[src/rtl/rf_sched_pkg.sv]
// Shared types and helpers for the register-file issue scheduler.
// Defines the register count, the scheduler state encoding and a one-hot decoder.
package rf_sched_pkg;

  localparam int NUM_REGS = 16;
  localparam int ADDR_W   = $clog2(NUM_REGS);

  typedef enum logic [1:0] {
    RUN    = 2'd0,
    DRAIN  = 2'd1,
    HALTED = 2'd2
  } sched_state_t;

  function automatic logic [NUM_REGS-1:0] onehot(input logic [ADDR_W-1:0] addr);
    logic [NUM_REGS-1:0] vec;
    vec       = '0;
    vec[addr] = 1'b1;
    return vec;
  endfunction

endpackage

[src/rtl/rf_busy_table.sv]
// Per-register busy scoreboard: one bit per register, set at issue, cleared at writeback.
// R0 is never marked busy; a same-cycle set and clear of one bit leaves it set.
module rf_busy_table
  import rf_sched_pkg::*;
(
  input  logic                clk,
  input  logic                rst,
  input  logic                set_en,
  input  logic [ADDR_W-1:0]   set_addr,
  input  logic                clr_en,
  input  logic [ADDR_W-1:0]   clr_addr,
  output logic [NUM_REGS-1:0] busy_mask,
  output logic [NUM_REGS-1:0] clr_vec,
  output logic [NUM_REGS-1:0] busy_next
);

  localparam logic [NUM_REGS-1:0] R0_MASK = {{(NUM_REGS-1){1'b1}}, 1'b0};

  logic [NUM_REGS-1:0] set_vec;

  // NOTE: every signal written here gets a value on every path first, so no latch is inferred.
  always_comb begin
    set_vec   = '0;
    clr_vec   = '0;
    if (set_en) set_vec = onehot(set_addr) & R0_MASK;
    if (clr_en) clr_vec = onehot(clr_addr) & R0_MASK;
    // Clear first, then OR in the set, so the set wins on a collision.
    busy_next = (busy_mask & ~clr_vec) | set_vec;
  end

  // NOTE: sequential state uses non-blocking assignments so all flops update from pre-edge values.
  // NOTE: this is a flop vector rather than a RAM, so it takes the async reset like any other state.
  always_ff @(posedge clk or posedge rst) begin
    if (rst) busy_mask <= '0;
    else     busy_mask <= busy_next;
  end

endmodule

[src/rtl/rf_hazard_scheduler.sv]
// ID-stage issue scheduler: stalls decode on RAW/WAW hazards against the busy scoreboard
// and sequences HLT through a drain of outstanding writes before asserting halted.
module rf_hazard_scheduler
  import rf_sched_pkg::*;
#(
  parameter bit BYPASS_WB = 1'b1,
  parameter int DRAIN_TMO = 64
) (
  input  logic                clk,
  input  logic                rst,
  input  logic                id_valid,
  input  logic [ADDR_W-1:0]   id_p0_addr,
  input  logic                id_re0,
  input  logic [ADDR_W-1:0]   id_p1_addr,
  input  logic                id_re1,
  input  logic [ADDR_W-1:0]   id_dst_addr,
  input  logic                id_we,
  input  logic                id_hlt,
  input  logic                wb_valid,
  input  logic [ADDR_W-1:0]   wb_dst_addr,
  output logic                issue,
  output logic                stall,
  output logic [NUM_REGS-1:0] busy_mask,
  output logic                halted,
  output logic                err_spurious,
  output logic                err_timeout
);

  localparam logic [7:0] TMO_CNT = 8'(DRAIN_TMO);

  sched_state_t        state;
  logic [7:0]          drain_cnt;
  logic [NUM_REGS-1:0] clr_vec;
  logic [NUM_REGS-1:0] busy_next;
  logic [NUM_REGS-1:0] eff_busy;
  logic                hazard;
  logic                in_run;
  logic                set_en;
  logic                spurious;

  rf_busy_table u_busy_table (
    .clk       (clk),
    .rst       (rst),
    .set_en    (set_en),
    .set_addr  (id_dst_addr),
    .clr_en    (wb_valid),
    .clr_addr  (wb_dst_addr),
    .busy_mask (busy_mask),
    .clr_vec   (clr_vec),
    .busy_next (busy_next)
  );

  // Bit 0 of the scoreboard is never set, so R0 operands cannot raise a hazard.
  always_comb begin
    eff_busy = BYPASS_WB ? (busy_mask & ~clr_vec) : busy_mask;
    hazard   = (id_re0 & eff_busy[id_p0_addr])
             | (id_re1 & eff_busy[id_p1_addr])
             | (id_we  & eff_busy[id_dst_addr]);
    in_run   = (state == RUN);
    issue    = id_valid & in_run & ~hazard;
    stall    = id_valid & ~(in_run & ~hazard);
    set_en   = issue & id_we & ~id_hlt;
    spurious = wb_valid & (wb_dst_addr != '0) & ~busy_mask[wb_dst_addr];
  end

  always_ff @(posedge clk or posedge rst) begin
    if (rst) begin
      state        <= RUN;
      drain_cnt    <= '0;
      halted       <= 1'b0;
      err_spurious <= 1'b0;
      err_timeout  <= 1'b0;
    end else begin
      if (spurious) err_spurious <= 1'b1;
      case (state)
        RUN: begin
          if (issue && id_hlt) begin
            state     <= DRAIN;
            drain_cnt <= '0;
          end
        end
        DRAIN: begin
          // Saturating count; the timeout flags but does not abandon the drain.
          if (drain_cnt != TMO_CNT) drain_cnt <= drain_cnt + 8'd1;
          if (drain_cnt == TMO_CNT - 8'd1) err_timeout <= 1'b1;
          if (busy_next == '0) begin
            state  <= HALTED;
            halted <= 1'b1;
          end
        end
        HALTED: halted <= 1'b1;
        default: state <= RUN;
      endcase
    end
  end

endmodule

[config.mk]
export PLATFORM = ihp-sg13g2
export DESIGN_NAME = rf_hazard_scheduler
export DESIGN_NICKNAME = d
export VERILOG_FILES = /design/src/rtl/rf_sched_pkg.sv /design/src/rtl/rf_busy_table.sv /design/src/rtl/rf_hazard_scheduler.sv
export SDC_FILE = /design/constraint.sdc
export NUM_CORES = 1
export LEC_CHECK = 0
export BUFFER_PORTS_ARGS = -buffer_cell sg13g2_buf_1
export CORE_ASPECT_RATIO = 1.5
export CORE_MARGIN = 20
export CORE_UTILIZATION = 45
export CTS_CLUSTER_DIAMETER = 40
export DETAILED_ROUTE_END_ITERATION = 7
export PLACE_DENSITY_LB_ADDON = 0.3
export SLEW_MARGIN = 20
export SYNTH_ARGS = -nofsm -noshare
export SYNTH_HDL_FRONTEND = slang
export SYNTH_HIERARCHICAL = 1
export SYNTH_SLANG_ARGS = --single-unit
[constraint.sdc]
create_clock -name clk -period 3.1 [get_ports clk]
set_clock_uncertainty 0.05 [all_clocks]
set_input_delay 0.155 -clock clk [delete_from_list [all_inputs] [get_ports clk]]
set_output_delay 0.155 -clock clk [all_outputs]
set_load 0.01 [all_outputs]
==> results of run 1 <==
-- cell usage in the layout, fill, tap and decap left out --
cell	instances
sg13g2_nor3_1	9
sg13g2_nor4_1	6
sg13g2_and4_2	1
sg13g2_nor3_2	3
sg13g2_nor2b_2	5
sg13g2_a21oi_1	5
sg13g2_o21ai_1	34
sg13g2_mux2_1	9
sg13g2_inv_1	13
sg13g2_nand3_1	8
sg13g2_mux4_1	14
sg13g2_a21oi_2	1
sg13g2_dfrbpq_1	28
sg13g2_nand2_2	1
sg13g2_nand4_1	4
sg13g2_nor2b_1	16
sg13g2_and4_1	2
sg13g2_nand2b_1	11
sg13g2_or2_1	6
sg13g2_tielo	3
sg13g2_nand2b_2	2
sg13g2_buf_4	5
sg13g2_and3_1	2
sg13g2_a221oi_1	2
sg13g2_nand2_1	13
sg13g2_a22oi_1	5
sg13g2_xnor2_1	1
sg13g2_nand3b_1	4
sg13g2_buf_1	53
sg13g2_and2_1	5
sg13g2_nor2_1	20
-- kinds of logic (layout without fill, tap and decap cells) --
group / after synthesis / count (layout) / share of synthesized area
other cells: 1 / 3 / 0.001868
compound gates: 47 / 47 / 0.1163
flops: 28 / 28 / 0.3531
xor+xnor: 1 / 1 / 0.003737
buf+inv: 25 / 71 / 0.05699
mux: 23 / 23 / 0.1794
simple gates: 118 / 118 / 0.2887
-- synthesized netlist by cell type, types with 8 or more instances --
master / number
sg13g2_mux4_1: 14
sg13g2_nor2b_1: 16
sg13g2_inv_1: 13
sg13g2_nand3_1: 8
sg13g2_nor2_1: 20
sg13g2_o21ai_1: 34
sg13g2_nor3_1: 9
sg13g2_dfrbpq_1: 28
sg13g2_nand2b_1: 11
sg13g2_nand2_1: 13
sg13g2_mux2_1: 9
-- per-layer routing --
metal	up-vias	GRT usage	wire length (um)
Metal1	1005	-	-
Metal2	908	0.2148	5236
Metal3	95	0.08190	3127
Metal4	0	0	670
Metal5	-	0	0
-- area by class of cell --
type / count / area (um^2) / share of cell area
clock buffers: 5 / 72.58 / 0.01726
inverters: 13 / 70.76 / 0.01682
multi-input cells: 189 / 2284 / 0.5431
flip-flops and latches: 28 / 1372 / 0.3261
tie cells: 3 / 21.77 / 0.005177
repair buffers: 53 / 384.7 / 0.09146
-- sequential cells by signal, indices dropped and copies added, names as in the netlist --
name and count:
drain_cnt 8, err_spurious 1, err_timeout 1, halted 1, state 2, u_busy_table/busy_mask 15
-- where the power goes --
part	switching [W]	total (W)	internal, W
combinational	0.000173	0.000319	0.000146
sequential	0.0000570	0.000643	0.000586
clock	0.0000788	0.000139	0.0000599
-- how the worst max path moves through the flow --
| stage | slack, ns | cells after the start | endpoint | startpoint |
|---|---|---|---|---|
| 6_report | 0.37 | 17 | halted | wb_dst_addr[1] |
| 5_1_grt | 0.08 | 17 | halted | wb_dst_addr[1] |
| 4_1_cts | 0.39 | 17 | halted | wb_dst_addr[1] |
| 3_5_place_dp | 0.19 | 17 | halted | wb_dst_addr[1] |
| 3_3_place_gp | 0.31 | 17 | halted | wb_dst_addr[1] |
| 2_1_floorplan | 0.84 | 16 | halted | wb_dst_addr[0] |
-- worst register-to-register path, stage by stage, from the launching register on --
cell and delay, ns:
sg13g2_dfrbpq_1 0.25, sg13g2_nor2b_1 0.12, sg13g2_mux2_1 0.13, sg13g2_mux4_1 0.20, sg13g2_a22oi_1 0.16, sg13g2_nand3_1 0.13
sg13g2_nor4_1 0.31, sg13g2_nor2b_2 0.23, sg13g2_nand2_1 0.16, sg13g2_o21ai_1 0.19, sg13g2_nor4_1 0.09, sg13g2_nand4_1 0.06
sg13g2_nor4_1 0.07, sg13g2_mux2_1 0.14, sg13g2_or2_1 0.10
-- per-stage QoR --
step | total power, W | setup WS [ns]
finish | 0.001101 | 0.3682
detailed placement | 0.0009674 | 0.1923
global placement | 0.0009606 | 0.3052
global route | 0.001154 | 0.08438
CTS | 0.001104 | 0.3878
floorplan | 0.0008620 | 0.8376
==> impl_metrics.csv, run 1 <==
group,metric,value,unit
run_status,outcome,"completed",
clock_network,post-cts-setup-buffers,0,
route,dr_total_vias,2008,
worst_setup_path,criticalPathCategory,"in -> reg",
route,detail_route.first_pass.iterations,4,
worst_setup_path,r2r-end,"halted",
sta,unrepaired_setup_endpoints_after_global_routing,"false",
worst_setup_path,reg2reg_from,"u_busy_table/busy_mask[12]",
global_routing,globalRouteOverflowTotal,0,
min_path,timing.hold.worst.class,"in -> reg",
route,total_drc_errors_in_the_routed_layout,0,
yosys,sequential_cell_area_fraction_in_the_yosys_report,0.3531,
floorplanning,total_die_area,17820,um^2
floorplanning,fp.coreArea,8261,um^2
sta,totalNegativeSetupSlack,0,ns
yosys,syn_area_per_cell,15.99,um^2
route,drt_first_iter_violations,152,
global_routing,initial_antenna_violation_count,0,
yosys,yosys_most_used_dff,"sg13g2_dfrbpq_1",
placement,gpl_congestion,0.4940,
worst_setup_path,crit_path_cell_trace,"buf_1, nand3b_1, nor2_1, nor2b_1, mux2_1, mux4_1, a22oi_1, nand3_1, nor4_1, nor2b_2, nand2_1, o21ai_1, nor4_1, nand4_1, nor4_1, mux2_1, or2_1",
yosys,yosys.cell_types.count,33,
sta,worst_pin_slew,0.3279,ns
clock_network,worst_setup_hold_path_clk_slew,0.05,ns
clock_network,clock_sinks,28,
sta,pins_over_their_fanout_limit,0,
sta,final_period_util,0.8812,
sta,period_minus_slack,2.732,ns
cells_and_area,syn2layout_area_growth,8.267,%
floorplanning,chipHeight,153.8,um
sta,maxClockFrequency,366.1,MHz
clock_network,cts_buffers,5,
global_routing,grt_pass1_vias,1916,
clock_network,post_cts_hold_buffer_count,0,
placement,io_buffer_count,43,
power,p_leak,267.1,nW
clock_network,cts_root_buffer,"sg13g2_buf_4",
route,total_detailed_routing_wirelength,9034,um
sta,report.final.setup_viol,0,
floorplanning,rows,29,
placement,dpl-instance-area,4133,um^2
job,cap_violations,0,
route,route.antenna.remaining_nets,0,
yosys,synthesis.instances,243,
yosys,synthDominantAreaCellType,"sg13g2_dfrbpq_1",
clock_network,cts_h_tree_depth,2,
worst_setup_path,worst_path_dominant_cell_family,"simple AND/OR/NAND/NOR gates",
worst_setup_path,timing.critical_path.slowest_stage_cell,"sg13g2_nand3b_1",
min_path,min_delay_path_depth,3,
yosys,yosysTopAreaCellShare,0.3531,
yosys,yosys_warn_count,4,
min_path,hold_path_startpoint,"wb_valid",
worst_setup_path,ff2ff_setup_slack,0.61,ns
clock_network,clk-insertion-delay-late,0.20,ns
floorplanning,die-width,115.9,um
cells_and_area,num_antenna_cells,0,
yosys,syn-cell-area,3885,um^2
clock_network,tritoncts,"built",
sta,timing.slew.headroom,0.8692,
yosys,postSynthRegisterBits,28,
power,pwr_density_cell,261.8,nW/um^2
placement,placedCellCount,286,
clock_network,post_cts_resized,0,
global_routing,grt_max_degree,9,
cells_and_area,fin_cells,291,
route,route.detailed.wl_per_inst,31.04,um
power,irDropWorstVdd,1515,uV
min_path,hold_crit_endpoint,"err_spurious",
floorplanning,nWellTaps,0,
cells_and_area,final_nets,317,
worst_setup_path,critical-path-top-cell-by-count,"sg13g2_nor4_1",
worst_setup_path,critPathBufInv,1,
placement,dp_hpwl,7572,um
global_routing,grt_pass1_wl,13570,um
floorplanning,floorplan.io_pins,45,
sta,timing.hold.ws,0.1357,ns
global_routing,grt_use_total,0.06949,
worst_setup_path,timing.critical_path.slowest_cell_delay,0.31,ns
worst_setup_path,crit_fanout,7,
cells_and_area,utilization,0.5091,
cells_and_area,post_route_cells_drive_above_1_share,0.06186,
worst_setup_path,critPathArrivalTime,2.77,ns
worst_setup_path,end_kind,"flop",
worst_setup_path,r2r_cells,14,
route,vias_per_cell,6.900,
sta,report.final.slew_viol_count,0,
worst_setup_path,critPathRequiredTime,3.14,ns
cells_and_area,final_non_filler_cell_area,4206,um^2
yosys,netlist_top_cells_area,"sg13g2_dfrbpq_1 35%, sg13g2_mux4_1 14%, sg13g2_o21ai_1 7.9%, sg13g2_mux2_1 4.2%, sg13g2_nor2_1 3.7%",
worst_setup_path,startpoint_type,"input pin",
sta,timing.final.hold_violations,0,
cells_and_area,fillCellCount,501,
clock_network,ctsLongestPathBuffers,2,
floorplanning,floorplan.initialDensity,0.4702,
Power figures use the tool's default switching activity.
==> run 2: changes to the inputs <==
Settings changed: ABC_AREA set to 1.
==> run 2 against run 1 <==
Effect of this change:
- first-iteration DRC count fell by 2.0%
- fmax rose by 15%
- register-to-register slack improved by 0.35 ns
- synthesized cell count rose by 57%
- wire length rose by 8.1%
- clock power fell by 6%
- die area rose by 8.9%
- sequential share of layout area fell by 3.3 points
- setup slack improved by 0.35 ns
- global-route usage rose by 0.22 points
- utilization fell by 1.0 points
- largest cell class unchanged
==> impl_metrics.csv, run 2 <==
group,metric,value,unit
sta,final_period_util,0.7668,
worst_setup_path,end_kind,"flop",
floorplanning,nWellTaps,0,
worst_setup_path,criticalPathCategory,"in -> reg",
worst_setup_path,timing.critical_path.slowest_cell_delay,0.27,ns
clock_network,worst_setup_hold_path_clk_slew,0.05,ns
yosys,synthDominantAreaCellType,"sg13g2_dfrbpq_1",
clock_network,tritoncts,"built",
clock_network,clock_sinks,28,
global_routing,globalRouteOverflowTotal,0,
global_routing,grt_use_metal2,0.2045,
cells_and_area,largest_register_ff_count,15,
yosys,yosysTopAreaCellShare,0.3128,
sta,timing.slew.headroom,0.8753,
global_routing,grt_use_total,0.07166,
floorplanning,rows,31,
route,route.antenna.remaining_nets,0,
cells_and_area,num_antenna_cells,0,
clock_network,ctsLongestPathBuffers,2,
worst_setup_path,critPathBufInv,6,
worst_setup_path,critical_path_depth,26,
power,p_leak,300.2,nW
cells_and_area,post_route_cells_drive_above_1_share,0.1221,
placement,io_buffer_count,43,
worst_setup_path,critPathRequiredTime,3.14,ns
power,fin_total_pwr,0.0006778,W
route,vias_per_cell,5.804,
floorplanning,chipHeight,160.9,um
route,route.detailed.wl_per_inst,22.50,um
min_path,hold_path_startpoint,"wb_valid",
cells_and_area,regMostFlops,"u_busy_table/busy_mask",
floorplanning,floorplan.io_pins,45,
clock_network,post_cts_hold_buffer_count,0,
floorplanning,floorplan.initialDensity,0.4669,
sta,maxClockFrequency,420.7,MHz
power,irDropWorstVdd,1609,uV
floorplanning,total_die_area,19410,um^2
sta,timing.final.hold_violations,0,
sta,pins_over_their_fanout_limit,0,
clock_network,clk-insertion-delay-late,0.20,ns
route,total_drc_errors_in_the_routed_layout,0,
clock_network,cts_buffers,5,
yosys,synthesis.instances,382,
cells_and_area,most-common-layout-cells,"139 x sg13g2_nand2_1, 52 x sg13g2_inv_1, 51 x sg13g2_buf_1",
sta,worst_pin_slew,0.3126,ns
min_path,timing.hold.worst.class,"in -> reg",
global_routing,grt_pass1_vias,2413,
placement,dp_hpwl,8312,um
worst_setup_path,critical-path-top-cell-by-count,"sg13g2_nand2_1",
floorplanning,die-width,120.6,um
global_routing,grt_max_degree,9,
cells_and_area,layout_commonest_cell,"sg13g2_nand2_1",
yosys,syn-cell-area,4385,um^2
route,drt_first_iter_violations,149,
yosys,yosys.cell_types.count,28,
power,pwr_density_cell,144.7,nW/um^2
placement,gpl_congestion,0.4769,
worst_setup_path,critPathArrivalTime,2.42,ns
yosys,sequential_cell_area_fraction_in_the_yosys_report,0.3128,
global_routing,metal3_resource_use_gr,0.08973,
worst_setup_path,reg2reg_from,"u_busy_table/busy_mask[5]",
yosys,synthMostInstantiatedCell,"sg13g2_nand2_1",
placement,preCtsSetupSlack,0.5256,ns
worst_setup_path,r2r-end,"halted",
worst_setup_path,startpoint_type,"input pin",
sta,period_minus_slack,2.377,ns
global_routing,gr-max-usage-layer,"Metal2",
global_routing,initial_antenna_violation_count,0,
sta,unrepaired_setup_endpoints_after_global_routing,"false",
yosys,yosys_most_used_dff,"sg13g2_dfrbpq_1",
clock_network,cts_root_buffer,"sg13g2_buf_4",
run_status,outcome,"completed",
clock_network,cts_h_tree_depth,2,
yosys,syn_area_per_cell,11.48,um^2
clock_network,post-cts-setup-buffers,0,
yosys,netlist_top_cells_area,"sg13g2_dfrbpq_1 31%, sg13g2_nand2_1 23%, sg13g2_nand3_1 8.1%, sg13g2_inv_1 6.5%, sg13g2_nand2_2 4.2%",
yosys,synth.cells.most_frequent,"139 x sg13g2_nand2_1, 52 x sg13g2_inv_1, 39 x sg13g2_nand3_1",
worst_setup_path,critical_path_endpoint,"halted",
clock_network,post_cts_resized,0,
route,dr_total_vias,2519,
global_routing,grt_pass1_wl,15330,um
worst_setup_path,r2r_cells,18,
cells_and_area,final_nets,460,
sta,post-route-worst-setup-slack,0.7231,ns
sta,report.final.setup_viol,0,
worst_setup_path,worst_path_dominant_cell_family,"simple AND/OR/NAND/NOR gates",
cells_and_area,syn2layout_area_growth,6.827,%
yosys,postSynthRegisterBits,28,
route,detail_route.first_pass.iterations,4,
sta,report.final.slew_viol_count,0,
global_routing,globalRoutemetal4Util,0.005766,
yosys,yosys_warn_count,4,
floorplanning,fp.coreArea,9393,um^2
sta,totalNegativeSetupSlack,0,ns
route,total_detailed_routing_wirelength,9763,um
worst_setup_path,ff2ff_setup_slack,0.96,ns
worst_setup_path,crit_fanout,8,
cells_and_area,top_registers,"u_busy_table/busy_mask x15, drain_cnt x8, state x2",
job,cap_violations,0,
worst_setup_path,timing.critical_path.slowest_stage_cell,"sg13g2_nor3_1",
worst_setup_path,critPathLaunch,"wb_dst_addr[2]",
==> run 2: cell count changes after synthesis, moves of 15 or more <==
| cell | before | now |
|---|---|---|
| sg13g2_nand2_1 | 13 | 139 |
| sg13g2_inv_1 | 13 | 52 |
| sg13g2_nand3_1 | 8 | 39 |
| sg13g2_o21ai_1 | 34 | 14 |
| sg13g2_nand2_2 | 1 | 17 |
| sg13g2_nor2b_1 | 16 | 1 |
==> run 2: cell families after synthesis <==
| group | count (synthesis) | share of synthesized area |
|---|---|---|
| AOI/OAI and AO/OA | 34 | 0.07695 |
| DFF | 28 | 0.3128 |
| and+or+nand+nor | 246 | 0.4712 |
| other | 1 | 0.001655 |
| buffers and inverters | 73 | 0.1374 |
==> run 2: report_power, final <==
group / internal [W] / switching [W]
Combinational: 0.0000285 / 0.0000519
Clock: 0.0000596 / 0.0000697
Sequential: 0.000468 / 0.0000000000000421
Total: 0.000556 / 0.000122
==> run 2: worst min-delay path, cell delays in order <==
cell and delay (ns):
sg13g2_buf_1 0.08, sg13g2_nand3_1 0.07, sg13g2_nand2b_1 0.06
==> run 2: worst min path at each step <==
stage	endpoint	cells after the start
final	err_spurious	3
after global routing	err_spurious	3
after CTS	err_spurious	3
after detailed placement	err_spurious	1
after global placement	err_timeout	1
after floorplan	err_spurious	2
==> run 2: per-stage QoR <==
step	hold WS, ns	std cells	utilization	instance area [um^2]
2_1_floorplan	0.2155	384	-	4400
3_3_place_gp	0.2258	429	0.4910	4612
3_5_place_dp	0.2238	429	0.4910	4612
4_1_cts	0.1610	434	0.4987	4685
5_1_grt	0.1705	434	0.4987	4685
6_report	0.1494	434	0.4987	4685
==> run 2: final cells by class <==
cell class / count / area (um^2)
Fill cell: 630 / 4708
Multi-Input combinational cell: 280 / 2404
Sequential cell: 28 / 1372
Inverter: 67 / 444.5
Timing Repair Buffer: 51 / 370.1
Clock buffer: 5 / 72.58
Tie cell: 3 / 21.77
==> run 2: metal layers <==
metal | wire (um) | share of wire | vias to the layer above
Metal1 | - | - | 1317
Metal2 | 5481 | 0.56 | 1111
Metal3 | 3455 | 0.35 | 91
Metal4 | 826 | 0.085 | 0
Metal5 | 0 | 0 | -
